===== src/rtl/vga_scan_timing.sv =====
// Raster scan timing: h/v counters, scan coordinates, undelayed strobes and
// hsync/vsync/de delayed by PIPE_DELAY pixel ticks to match the fetch pipeline.
module vga_scan_timing #(
    parameter int unsigned H_ACTIVE   = 640,
    parameter int unsigned H_FP       = 16,
    parameter int unsigned H_SYNC     = 96,
    parameter int unsigned H_BP       = 48,
    parameter int unsigned V_ACTIVE   = 480,
    parameter int unsigned V_FP       = 10,
    parameter int unsigned V_SYNC     = 2,
    parameter int unsigned V_BP       = 33,
    parameter bit          SYNC_POL   = 1'b0,
    parameter int unsigned PIPE_DELAY = 2
) (
    input  logic       clk,
    input  logic       rst_n,
    input  logic       en,
    output logic [9:0] posx,
    output logic [8:0] posy,
    output logic       active,
    output logic       hsync,
    output logic       vsync,
    output logic       de,
    output logic       line_start,
    output logic       frame_start
);

    localparam int unsigned CW       = 10;
    localparam int unsigned RW       = 3;
    localparam int unsigned H_TOTAL  = H_ACTIVE + H_FP + H_SYNC + H_BP;
    localparam int unsigned V_TOTAL  = V_ACTIVE + V_FP + V_SYNC + V_BP;
    localparam int unsigned HS_START = H_ACTIVE + H_FP;
    localparam int unsigned HS_END   = HS_START + H_SYNC;
    localparam int unsigned VS_START = V_ACTIVE + V_FP;
    localparam int unsigned VS_END   = VS_START + V_SYNC;

    logic [CW-1:0] hcnt_q, hcnt_d;
    logic [CW-1:0] vcnt_q, vcnt_d;
    logic          h_vis, v_vis;
    logic          raw_hs, raw_vs;
    logic [RW-1:0] raw_c;
    logic [RW-1:0] dly_c;

    // Counter advance; vertical steps on the same tick the line wraps.
    always_comb begin
        hcnt_d = hcnt_q;
        vcnt_d = vcnt_q;
        if (en) begin
            if (hcnt_q == CW'(H_TOTAL - 1)) begin
                hcnt_d = '0;
                if (vcnt_q == CW'(V_TOTAL - 1)) begin
                    vcnt_d = '0;
                end else begin
                    vcnt_d = vcnt_q + CW'(1);
                end
            end else begin
                hcnt_d = hcnt_q + CW'(1);
            end
        end
    end

    always_ff @(posedge clk or negedge rst_n) begin
        if (!rst_n) begin
            hcnt_q <= '0;
            vcnt_q <= '0;
        end else begin
            hcnt_q <= hcnt_d;
            vcnt_q <= vcnt_d;
        end
    end

    always_comb begin
        h_vis       = hcnt_q < CW'(H_ACTIVE);
        v_vis       = vcnt_q < CW'(V_ACTIVE);
        active      = h_vis && v_vis;
        posx        = h_vis ? hcnt_q : '0;
        posy        = v_vis ? vcnt_q[8:0] : '0;
        raw_hs      = (hcnt_q >= CW'(HS_START)) && (hcnt_q < CW'(HS_END));
        raw_vs      = (vcnt_q >= CW'(VS_START)) && (vcnt_q < CW'(VS_END));
        raw_c       = {raw_hs, raw_vs, active};
        line_start  = rst_n && en && (hcnt_q == '0);
        frame_start = line_start && (vcnt_q == '0);
    end

    // Delay line holds active-high raw flags; polarity is applied at the output.
    if (PIPE_DELAY == 0) begin : g_nodly
        assign dly_c = raw_c;
    end else begin : g_dly
        logic [RW-1:0] pipe_q [PIPE_DELAY];

        always_ff @(posedge clk or negedge rst_n) begin
            if (!rst_n) begin
                for (int i = 0; i < int'(PIPE_DELAY); i++) begin
                    pipe_q[i] <= '0;
                end
            end else if (en) begin
                pipe_q[0] <= raw_c;
                for (int i = 1; i < int'(PIPE_DELAY); i++) begin
                    pipe_q[i] <= pipe_q[i-1];
                end
            end
        end

        assign dly_c = pipe_q[PIPE_DELAY-1];
    end

    always_comb begin
        hsync = dly_c[2] ^ ~SYNC_POL;
        vsync = dly_c[1] ^ ~SYNC_POL;
        de    = dly_c[0];
    end

endmodule


===== config.mk =====
export PLATFORM = asap7
export DESIGN_NAME = vga_scan_timing
export DESIGN_NICKNAME = d
export VERILOG_FILES = /design/src/rtl/vga_scan_timing.sv
export SDC_FILE = /design/constraint.sdc
export NUM_CORES = 1
export LEC_CHECK = 0
export ABC_AREA = 1
export BUFFER_PORTS_ARGS = -buffer_cell BUFx2_ASAP7_75t_R
export CAP_MARGIN = 5
export CORE_AREA = 1 1 7.9 8.1
export CORNER = TC
export CTS_CLUSTER_DIAMETER = 15
export CTS_CLUSTER_SIZE = 24
export DETAILED_ROUTE_END_ITERATION = 12
export DIE_AREA = 0 0 8.9 9.1
export GPL_ROUTABILITY_DRIVEN = 0
export PLACE_DENSITY = 0.82
export SLEW_MARGIN = 15
export SYNTH_ARGS = -nofsm -noshare
export SYNTH_HDL_FRONTEND = slang
export SYNTH_SLANG_ARGS = --single-unit
export TNS_END_PERCENT = 20

===== constraint.sdc =====
# times in ps, capacitances in fF
create_clock -name clk -period 379 [get_ports clk]
set_input_delay 18.95 -clock clk [delete_from_list [all_inputs] [get_ports clk]]
set_output_delay 18.95 -clock clk [all_outputs]
set_load 5 [all_outputs]

* Yosys cells after proc, flatten, opt, wreduce, memory -nomap -nowiden
Cells that the tools add are included.
** Cells by class
- Add/subtract/negate cells :: 2
- Order comparisons :: 6
- Equal/unequal tests :: 2
- Multiplexer cells :: 4
- Bitwise logic cells :: 2
- Reductions and logical operators :: 9
** Operator list (count)
- 10-bit two-way mux :: 3
- 10-bit by 1-bit adder with 10-bit output (second input constant) :: 2
- 10-bit equality test (second input constant) :: 2
- 10-bit logical NOT :: 2
- 10-bit less-than comparator (second input constant) :: 2
- 10-bit by 9-bit less-than comparator with 1-bit output (second input constant) :: 2
- 10-bit greater-or-equal comparator (second input constant) :: 1
- 10-bit by 9-bit greater-or-equal comparator with 1-bit output (second input constant) :: 1
- 9-bit two-way mux :: 1
- 1-bit logical AND :: 6
- 1-bit NOT :: 2
- 2-bit AND reduction :: 1
** Storage, ports and cells
- Register bits :: 26
- Input port bits :: 3
- Word-level logic and storage cells :: 29

* Longest topological paths before layout
Gate-level depths: netlist (run 1).
- Word-level depth :: 3
- Mapped depth :: 8
- Depth with buffers taken out :: 8

* Worst setup path before layout (run 1)
Ideal clock, no wire load.
- Path kind :: reg-to-reg
- Start point :: register hcnt_q[0]
- End point :: register vcnt_q[2]
- Library setup time :: 19.6 ps
- Arrival :: 217.2 ps
- Data required time :: 359.4 ps
- Setup slack :: 142.2 ps
- Cell stages (with the launch flop) :: 9
- Cell sequence :: DFFASRHQNx1 > NOR2x2 > NAND2x2 > NOR2x2 > NAND2x2 > NOR2x2 > INVx4 > NAND2x2 > NAND2x2
** Between the ends
- Word-level cells in the longest chain between the ends :: 2
** Ends and longest elaborated chain
- start: declaration :: line 37 : logic [CW-1:0] hcnt_q, hcnt_d;
- start signal: assignment :: line 67 : hcnt_q <= hcnt_d;
- 10-bit equality test :: line 49 : if (hcnt_q == CW'(H_TOTAL - 1)) begin
- 2-bit AND reduction (no line)
- end signal: assignment :: line 68 : vcnt_q <= vcnt_d;
- end: declaration :: line 38 : logic [CW-1:0] vcnt_q, vcnt_d;
No other way between the ends.
A chain may end at the register's enable or synchronous reset.

* Worst setup path in the final report (run 1)
- Start point :: register vcnt_q[5]
- End point :: output port active
** Between the ends
- Word-level cells in the longest chain between the ends :: 2
** Ends and longest elaborated chain
- 10-bit by 9-bit less-than comparator with 1-bit output :: line 74 : v_vis = vcnt_q < CW'(V_ACTIVE);
- 1-bit logical AND :: line 75 : active = h_vis && v_vis;
- end: declaration :: line 20 : output logic active,
No other way between the ends.

==> metrics.md, run 1 <==
| Metric | Value |
|---|---|
| Status | finished, final reports clean |
| R2r setup slk | 117 ps |
| Core ar. | 48.1 µm² |
| Post-Syn Area per Cell | 0.141 µm² |
| Nets@finish | 249 |
| Clk root buf | BUFx2 |
| GR Util M3 | 0.146 |
| Die Ht | 9.10 µm |
| Area contributors post-synth | DFFASRHQNx1, NOR2x1, NOR2x2 |
| FF+latch count, synth | 26 |
| Die W | 8.90 µm |
| First-pass GRT wire length | 739 µm |
| Busiest grt layer | M2 |
| Critical Path AT | 309 ps |
| TritonCTS clock tree | done |
| Fraction of layout cells with a size suffix above 1 | 0.363 |
| Slew @ Worst Pin | 99.3 ps |
| Worst r2r dst | vcnt_q[4]$_DFFE_PN0P_ |
| GR Util M2 | 0.167 |
| Relative slew slack | 0.690 |
| Netlist cell types | 32 |
| Setup-failing EPs final | 0 |
| Pre-CTS WS | 115 ps |
| Cell row count | 26 |
| Fill count | 269 |
| Htree depth | 1 |
| Clk sinks | 26 |
| Worst Path Max Fanout | 11 |
| Peak VDD IR | 0.00246 V |
| Routed WL | 443 µm |
| Setup Buffers After CTS | 0 |
| Asr flop ratio synth | 1.00 |
| Top-Level Pins | 28 |
| Detailed Place HPWL | 356 µm |
| Top cell type's share of synthesized area | 0.362 |
| Grt ovf | 0 |
| Critical Path RT | 360 ps |
| DR WL/cell | 1.49 µm |
| Starting Density | 0.566 |
| Clock Latency Late Sink | 52 ps |
| CP Capture Type | output pin |
| Post_cts resized | 0 |
| CTS max path bufs | 2 |
| # diodes | 0 |
| Total negative slack | 0 ps |
| RSZ-0062 raised after global routing | no |
| Fin. max-slew vios | 0 |
| Synth warnings | 1 |
| Leak pwr | 23.3 nW |
| Max-cap violations | 0 |
| Largest net degree at the start of global routing | 27 |
| GRT Util Overall | 0.0724 |
| TritonCTS Buffers | 3 |
| DRT Pass-1 Iters | 2 |
| Yosys top cell by area | DFFASRHQNx1 |
| Die ar. | 81.0 µm² |
| Pwr/cell area | 8770 mW/mm² |
| CP Class | reg2out |
| Vias per inst | 5.91 |
| M4 usage | 0.0154 |
| ANT nets after route | 0 |
| Clock skew | 5.91 ps |
| Worst setup margin | 51.2 ps |
| Vias | 1754 |
| Worst Hold Class | in2async |
| FMAX | 3050 MHz |
| FF-to-FF path depth | 6 |
| Vias in the first global route | 1676 |
| Post-layout min period | 328 ps |
| Final Total Pwr | 0.000278 W |
| Main synth FF type | DFFASRHQNx1 |
| Cells after Synth | 193 |
| Synthesized cell area | 27.2 µm² |
| Area grow syn2layout | 16.4% |
| Hold-fix buffers, CTS | 1 |
| R2R Path Start | hcnt_q[4]$_DFFE_PN0P_ |
| Reg clk slew, reported paths | 47 ps |
| Initial DRC Count | 64 |
| Hold violation count in the final report | 0 |
| Startpoint types | register |
| Layout Utilization | 0.658 |
| Post-route clock period utilization | 0.865 |
| Seq/Total Area, Yosys | 0.362 |
| Buffers on Ports | 27 |
| # DRC | 0 |
==> metal layers <==
layer | up-vias | wire length (µm)
M4 | 21 | 35
M7 | - | 0
M3 | 86 | 221
M5 | 0 | 17
M2 | 969 | 170
M6 | 0 | 0
M1 | 678 | -
==> flip-flops by register name (all words and copies together) (netlist names) <==
name and flops:
vcnt_q 10, hcnt_q 10, g_dly.pipe_q 3, dly_c 3
==> stage by stage <==
step,instances,area (µm²),hold WS (ps)
after floorplan,218,28.3,-2.21
after global placement,292,31.2,49.9
after detailed placement,292,31.2,51.0
after CTS,297,31.7,2.20
after global routing,297,31.7,1.58
final,297,31.7,0.887
==> cell usage after synthesis, types with 2 or more instances <==
cell type	number
NOR2x1	27
DFFASRHQNx1	26
INVx1	19
AND3x1	14
NOR2x2	11
AND2x2	9
NAND2x1	9
OAI21x1	7
XOR2x2	7
AO21x1	6
AOI21x1	6
NAND2x2	6
AND4x1	5
INVx3	5
NAND3x1	5
NAND3x2	4
OA21x2	4
BUFx6f	3
INVx2	3
AO32x1	2
BUFx2	2
INVx4	2
XOR2x1	2
==> where the power goes <==
part / switching, W / leakage [nW] / internal, W
Clock: 0.0000252 / 0.443 / 0.0000171
Sequential: 0.0000294 / 4.46 / 0.0000821
Combinational: 0.0000739 / 18.4 / 0.0000504
==> cells in the final DEF (no fill, tap or decap), drive strengths merged <==
master / Yosys / routed
NAND3: 9 / 9
AND4: 5 / 5
AO32: 2 / 2
OR3: 1 / 1
OA21: 4 / 4
TIEHI: 1 / 26
NOR2: 38 / 38
XNOR2: 1 / 1
AND2: 10 / 10
INV: 29 / 29
OR2: 1 / 1
XOR2: 9 / 9
OAI21: 7 / 7
AO21: 7 / 7
AOI21: 6 / 6
DFFASRHQN: 26 / 26
NOR3: 1 / 1
BUF: 6 / 33
AND3: 15 / 15
NAND2: 15 / 15
==> critical path, stage by stage, from the launching register on <==
cell	delay [ps]
DFFASRHQNx1	89
INVx1	24
NAND3x1	54
NAND2x1	24
OR2x2	31
INVx3	8
BUFx2	26
==> worst max-delay path by stage <==
stage,from,to,slack [ps]
floorplan,hcnt_q[0]$_DFFE_PN0P_,vcnt_q[2]$_DFFE_PN0P_,142
global placement,vcnt_q[6]$_DFFE_PN0P_,active,117
detailed placement,vcnt_q[5]$_DFFE_PN0P_,active,115
CTS,vcnt_q[5]$_DFFE_PN0P_,active,50
global route,vcnt_q[5]$_DFFE_PN0P_,active,36
finish,vcnt_q[5]$_DFFE_PN0P_,active,51
==> final cells by class <==
type                    count  area, µm²  area share
flip-flops and latches     26       9.86       0.311
repair buffers             29       2.13      0.0672
well taps                  52       1.52      0.0478
inverters                  29       1.55      0.0488
clock buffers               4      0.394      0.0124
tie cells                  26       1.14      0.0359
multi-input cells         131       15.1       0.477
==> cell families (layout without fill, tap and decap cells) <==
family                    count (synthesis)  after routing  synth area share
AOI/OAI and AO/OA                        26             26             0.102
xor gates and xnor gates                 10             10            0.0600
and+or+nand+nor                          95             95             0.393
buffers and inverters                    35             62            0.0814
DFF                                      26             26             0.362
other                                     1             26           0.00161
Power figures use the tool's default switching activity.
==> run 2, diff against run 1 <==
- ABC_AREA: 1 -> not set
- CORE_AREA: 1 1 7.9 8.1 -> 1 1 7.4 7.6
- DIE_AREA: 0 0 8.9 9.1 -> 0 0 8.4 8.6
==> run 2 against run 1 <==
  * Via count shrank 5.4%
  * Cell count shrank 14%
  * Critical path depth shrank 2
  * First-iteration DRC count shrank 78%
  * Die area shrank 11%
==> metrics.md, run 2 <==
| Metric | Value |
|---|---|
| Worst Path Max Fanout | 7 (-4) |
| Worst Hold Class | in2async |
| Setup Buffers After CTS | 0 (unchanged) |
| Largest net degree at the start of global routing | 27 (unchanged) |
| ANT nets after route | 0 (unchanged) |
| RSZ-0062 raised after global routing | no |
| Clk root buf | BUFx2 |
| Total negative slack | 0 ps (unchanged) |
| Final Total Pwr | 0.000338 W (+22%) |
| M4 wire length | 46 µm (+31%) |
| Hold violation count in the final report | 0 (unchanged) |
| Die W | 8.40 µm (-5.6%) |
| Post_cts resized | 0 (unchanged) |
| Synth warnings | 1 (unchanged) |
| Seq/Total Area, Yosys | 0.426 (+0.0638) |
| WL M2 | 140 µm (-18%) |
| Reg clk slew, reported paths | 43 ps (-4 ps) |
| Grt ovf | 0 (unchanged) |
| Top Family by Delay on Critical Path | simple AND/OR/NAND/NOR gates |
| Buffers & Inverters on Critical Path | 1 (-2) |
| Starting Density | 0.561 (-0.00498) |
| Peak VDD IR | 0.00260 V (+5.7%) |
| Routed WL | 412 µm (-7.0%) |
| Critical Path RT | 360 ps (about the same) |
| Main synth FF type | DFFASRHQNx1 |
| Most common cell in the netlist | DFFASRHQNx1 |
| Status | finished, final reports clean |
| CTS max path bufs | 2 (unchanged) |
| Largest registers | hcnt_q: 10 flops, vcnt_q: 10 flops |
| Die ar. | 72.2 µm² (-11%) |
| Asr flop ratio synth | 1.00 (unchanged) |
| Top-Level Pins | 28 (unchanged) |
| Fin. max-slew vios | 0 (unchanged) |
| CP Capture Type | output pin |
| FF+latch count, synth | 26 (unchanged) |
| Die Ht | 8.60 µm (-5.5%) |
| CP Class | reg2out |
| M3 wire length | 211 µm (-4.5%) |
| Clock Latency Late Sink | 50 ps (-2 ps) |
| Setup-failing EPs final | 0 (unchanged) |
| Slew @ Worst Pin | 90.4 ps (-8.90 ps) |
| Post-route clock period utilization | 0.910 (+0.0453) |
| Post-Syn Area per Cell | 0.146 µm² (+3.2%) |
| Most common cell after layout, fill and taps aside | BUFx2 |
| DP Area | 26.8 µm² (-14%) |
| Top cells by count, synth | DFFASRHQNx1, NOR2x1, INVx1 |
| Top cell type's share of synthesized area | 0.426 (+0.0638) |
| Nets@finish | 212 (-15%) |
| Relative slew slack | 0.718 (+0.0278) |
| Vias | 1659 (-5.4%) |
| Vias per inst | 6.48 (+9.7%) |
| Startpoint types | register |
| # diodes | 0 (unchanged) |
| R2r setup slk | 71 ps (-46 ps) |
| Buffers on Ports | 27 (unchanged) |
| Synthesized cell area | 23.2 µm² (-15%) |
| Fraction of layout cells with a size suffix above 1 | 0.327 (-0.0363) |
| GRT Util Overall | 0.0726 (+0.000132) |
| Max-cap violations | 0 (unchanged) |
| Detailed Place HPWL | 312 µm (-12%) |
| Critical Path AT | 326 ps (+17 ps) |
| Leak pwr | 17.3 nW (-26%) |
| DRT Pass-1 Iters | 2 (unchanged) |
| Post-layout min period | 345 ps (+17.2 ps) |
| Vias in the first global route | 1510 (-9.9%) |
| CP cell instances | OR4x1, NAND2x1, NOR2x1, BUFx2 |
| Clock skew | 4.95 ps (-0.962 ps) |
| Netlist cell types | 29 (-9.4%) |
| TritonCTS Buffers | 3 (unchanged) |
| FMAX | 2900 MHz (-5.0%) |
| First-pass GRT wire length | 691 µm (-6.5%) |
| Most frequent cells in the layout | BUFx2, DFFASRHQNx1, TIEHIx1 |
| Pwr/cell area | 12400 mW/mm² (+41%) |
| Crit-path slowest cell | DFFASRHQNx1 |
| # DRC | 0 (unchanged) |
| Core ar. | 41.3 µm² (-14%) |
| Initial DRC Count | 14 (-78%) |
| Cell row count | 24 (-7.7%) |
| Area grow syn2layout | 18.1% |
| Cells after Synth | 159 (-18%) |
| DR WL/cell | 1.61 µm (+7.9%) |
| Worst path max stage delay | 87 ps (-2 ps) |
| Finished layout cell area | 27.4 µm² (-14%) |
| Clk sinks | 26 (unchanged) |
| TritonCTS clock tree | done |
| Area contributors post-synth | DFFASRHQNx1, NOR2x1, XNOR2x2 |
| Htree depth | 1 (unchanged) |
| Yosys top cell by area | DFFASRHQNx1 |
==> run 2: cell types whose count changed in the layout (fill, tap and decap cells not counted), sizes merged, moves of 7 or more <==
| cell | delta |
|---|---|
| NAND3 | -8 |
| NOR2 | -19 |
| OR4 | +9 |
| INV | -17 |
| OR2 | +7 |
| NAND2 | -10 |
==> run 2: cells by family (layout without fill, tap and decap cells) <==
family,Yosys count,in the layout,share of synthesized area
simple gates,79,79,0.329
flops,26,26,0.426
buf+inv,22,46,0.0611
compound gates,19,19,0.0995
xor+xnor,12,12,0.0831
other cells,1,26,0.00189
==> run 2: tightest hold or removal path: stages <==
cell   delay [ps]
BUFx2          13
BUFx2          18
BUFx3          42
==> run 2: through the flow <==
step	instances	setup slack (ps)	hold slack [ps]	utilization
CTS	256	33.8	2.65	0.662
detailed placement	250	80.8	50.0	0.649
global route	256	19.5	1.71	0.662
finish	256	34.0	1.86	0.662
floorplan	184	106	-2.21	-
global placement	250	86.7	49.6	0.649
==> run 2: final timing paths <==
path / end / from / depth (start not counted)
min in group clk: g_dly.pipe_q[5]$_DFFE_PN0P_ / en / 3
min: hcnt_q[2]$_DFFE_PN0P_ / rst_n / 3
min reg2reg: dly_c[1]$_DFFE_PN0P_ / dly_c[1]$_DFFE_PN0P_ / 1
max: active / vcnt_q[6]$_DFFE_PN0P_ / 4
max in group asynchronous: hcnt_q[0]$_DFFE_PN0P_ / rst_n / 3
max reg2reg: vcnt_q[7]$_DFFE_PN0P_ / hcnt_q[4]$_DFFE_PN0P_ / 4
==> run 2: per-layer routing <==
metal	GRT usage	share of wire	up-vias
M1	-	-	618
M2	0.162	0.34	903
M3	0.142	0.51	118
M4	0.0249	0.11	20
M5	0.0263	0.034	0
M6	0	0	0
M7	0	0	-
==> run 2: layout make-up <==
class | count | area [µm²]
Tie cell | 26 | 1.14
Sequential cell | 26 | 9.86
Inverter | 12 | 0.525
Tap cell | 48 | 1.40
Timing Repair Buffer | 30 | 2.20
Clock buffer | 4 | 0.394
Multi-Input combinational cell | 110 | 11.8
Fill cell | 217 | 13.9
==> run 2: repair_timing <==
action	in CTS	in global routing
setup endpoints to repair	0	0
hold buffers	2	0
endpoints found under the hold margin	28	0
==> run 2: report_power, final <==
group          total (W)  internal [W]  switching (W)  leakage (nW)
registers       0.000133     0.0000970      0.0000357          4.57
clock network  0.0000408     0.0000171      0.0000238         0.443
logic           0.000164     0.0000713      0.0000931          12.3
==> run 3, diff against run 2 <==
- CORE_AREA: 1 1 7.4 7.6 -> 1 1 7.6 7.8
- CTS_CLUSTER_SIZE: 24 -> not set
- DIE_AREA: 0 0 8.4 8.6 -> 0 0 8.6 8.8
- PLACE_DENSITY: 0.82 -> 0.78
==> run 3 against run 2 <==
  * First-iteration DRC count rose to 2.6 times the previous value
  * Total power rose by 0.29%
  * Flip-flop and latch count did not move
  * Via count rose by 0.54%
  * Clock power rose by 1%
  * Utilization fell by 1.6 points
  * The run now ends with hold timing unresolved
  * Combinational power barely moved
  * Largest power group unchanged
==> metrics.md, run 3 (synthesis results as in run 2) <==
| Metric | Value |
|---|---|
| Crit-path slowest cell | DFFASRHQNx1 |
| Top-Level Pins | 28 (unchanged) |
| Max-cap violations | 0 (unchanged) |
| Fill count | 213 (-1.8%) |
| Vias per inst | 6.52 (+0.54%) |
| Post-route clock period utilization | 0.918 (+0.00735) |
| # DRC | 0 (unchanged) |
| Die ar. | 75.7 µm² (+4.8%) |
| Hold violation count in the final report | 6 (+6) |
| R2R Path Start | hcnt_q[4]$_DFFE_PN0P_ |
| Comb pwr share | 0.487 (about the same) |
| Die Ht | 8.80 µm (+2.3%) |
| Initial DRC Count | 37 (+23) |
| Cell row count | 24 (unchanged) |
| Most common cell after layout, fill and taps aside | BUFx2 |
| GRT Util Overall | 0.0685 (-0.00410) |
| TritonCTS Buffers | 3 (unchanged) |
| Reg clk slew, reported paths | 45 ps (+2 ps) |
| Largest registers | hcnt_q: 10 flops, vcnt_q: 10 flops |
| Slew @ Worst Pin | 89.2 ps (-1.13 ps) |
| RSZ-0062 raised after global routing | no |
| Vias | 1668 (+0.54%) |
| FF-to-FF path depth | 4 (unchanged) |
| Layout Utilization | 0.646 (-0.0164) |
| Setup-failing EPs final | 0 (unchanged) |
| CP Capture Type | output pin |
| Largest net degree at the start of global routing | 27 (unchanged) |
| Critical Path AT | 329 ps (+3 ps) |
| Clk sinks | 26 (unchanged) |
| Status | finished, violations left |
| Int Power | 0.000185 W (about the same) |
| Detailed Place HPWL | 321 µm (+2.9%) |
| Final hold slack | -0.640 ps (-2.50 ps) |
| Pwr/cell area | 12400 mW/mm² (+0.29%) |
| Sw frac | 0.453 (+0.00161) |
| Post-layout min period | 348 ps (+2.79 ps) |
| Die W | 8.60 µm (+2.4%) |
| R2r setup slk | 70 ps (about the same) |
| Routed WL | 420 µm (+1.9%) |
| Fraction of layout cells with a size suffix above 1 | 0.327 (unchanged) |
| CP Class | reg2out |
| Area of the multi-input gates | 11.8 µm² (unchanged) |
| Clk root buf | BUFx2 |
| Leak pwr | 17.3 nW (unchanged) |
| Clock skew | 6.02 ps (+1.07 ps) |
| Worst r2r dst | vcnt_q[7]$_DFFE_PN0P_ |
| Post_cts resized | 0 (unchanged) |
| Worst Hold Class | in2async |
| Total negative slack | 0 ps (unchanged) |
| ANT nets after route | 0 (unchanged) |
| # diodes | 0 (unchanged) |
| Area grow syn2layout | 18.1% (unchanged) |
| Vias in the first global route | 1522 (+0.79%) |
| Failing checks | hold timing |
| Clock Latency Late Sink | 51 ps (about the same) |
| Core ar. | 42.3 µm² (+2.5%) |
| FMAX | 2880 MHz (-0.80%) |
| Clk pwr share | 0.122 (about the same) |
| Starting Density | 0.547 (-0.0139) |
| CTS max path bufs | 2 (unchanged) |
| Peak VDD IR | 0.00300 V (+15%) |
| CP cell instances | OR4x1, NAND2x1, NOR2x1, BUFx2 |
| Htree depth | 1 (unchanged) |
| DR WL/cell | 1.64 µm (+1.9%) |
| Sequential standard cell area | 9.86 µm² (unchanged) |
| Hold-fix buffers, CTS | 2 (unchanged) |
| Sequential share of power | 0.391 (-0.002) |
| Switch Pwr | 0.000154 W (+0.65%) |
| Setup Buffers After CTS | 0 (unchanged) |
| Nets@finish | 212 (unchanged) |
| Worst Path Max Fanout | 7 (unchanged) |
| Startpoint types | register |
| Fin. max-slew vios | 0 (unchanged) |
| First-pass GRT wire length | 681 µm (-1.4%) |
| DRT Pass-1 Iters | 3 (+1) |
| TritonCTS clock tree | done |
| Worst path max stage delay | 87 ps (about the same) |
| Grt ovf | 0 (unchanged) |
| Relative slew slack | 0.721 (+0.00354) |
| Most frequent cells in the layout | BUFx2, DFFASRHQNx1, TIEHIx1 |
| Critical Path RT | 360 ps (about the same) |
| Buffers on Ports | 27 (unchanged) |
## run 3: cell counts in the layout (fill, tap and decap cells not counted)
No cell type changed its count.
## run 3: power by group through the flow
| stage | Sequential, W | Clock (W) | Combinational, W |
|---|---|---|---|
| detailed placement | 0.000135 | 0 | 0.000164 |
| global placement | 0.000134 | 0 | 0.000163 |
| floorplan | 0.000123 | 0 | 0.000147 |
| finish | 0.000133 | 0.0000414 | 0.000165 |
| global route | 0.000135 | 0.0000428 | 0.000170 |
| CTS | 0.000132 | 0.0000413 | 0.000165 |
## run 3: critical path, delay by kind of cell, from the launching register on
kind | cells | cell delay [ps]
buffers and inverters | 1 | 34
AND/OR/NAND/NOR | 3 | 155
flip-flops | 1 | 87
## run 3: worst max-delay path by stage
stage | slack [ps] | end | startpoint
finish | 31 | active | vcnt_q[6]$_DFFE_PN0P_
floorplan | 106 | frame_start | hcnt_q[5]$_DFFE_PN0P_
detailed placement | 82 | vcnt_q[7]$_DFFE_PN0P_ | hcnt_q[4]$_DFFE_PN0P_
global placement | 87 | vcnt_q[8]$_DFFE_PN0P_ | hcnt_q[4]$_DFFE_PN0P_
CTS | 34 | active | vcnt_q[6]$_DFFE_PN0P_
global route | 26 | active | vcnt_q[6]$_DFFE_PN0P_
## run 3: layer usage
metal	wire [µm]	GRT usage	vias up
M2	155	0.157	923
M5	14	0.0224	0
M7	0	0	-
M1	-	-	618
M3	212	0.138	105
M4	38	0.0161	22
M6	0	0	0
## run 3: layout make-up
cell class	instances	share of cell area
Tie cell	26	0.0416
Multi-Input combinational cell	110	0.433
Clock buffer	4	0.0144
Tap cell	48	0.0512
Inverter	12	0.0192
Sequential cell	26	0.360
Timing Repair Buffer	30	0.0805
## run 3: through the flow
step / worst slack, ps / std cells / power [W] / instance area [µm²]
finish: 31.2 / 256 / 0.000339 / 27.4
global route: 25.7 / 256 / 0.000348 / 27.4
CTS: 34.4 / 256 / 0.000339 / 27.4
detailed placement: 81.9 / 250 / 0.000300 / 26.8
global placement: 87.0 / 250 / 0.000297 / 26.8
floorplan: 106 / 184 / 0.000270 / 24.2
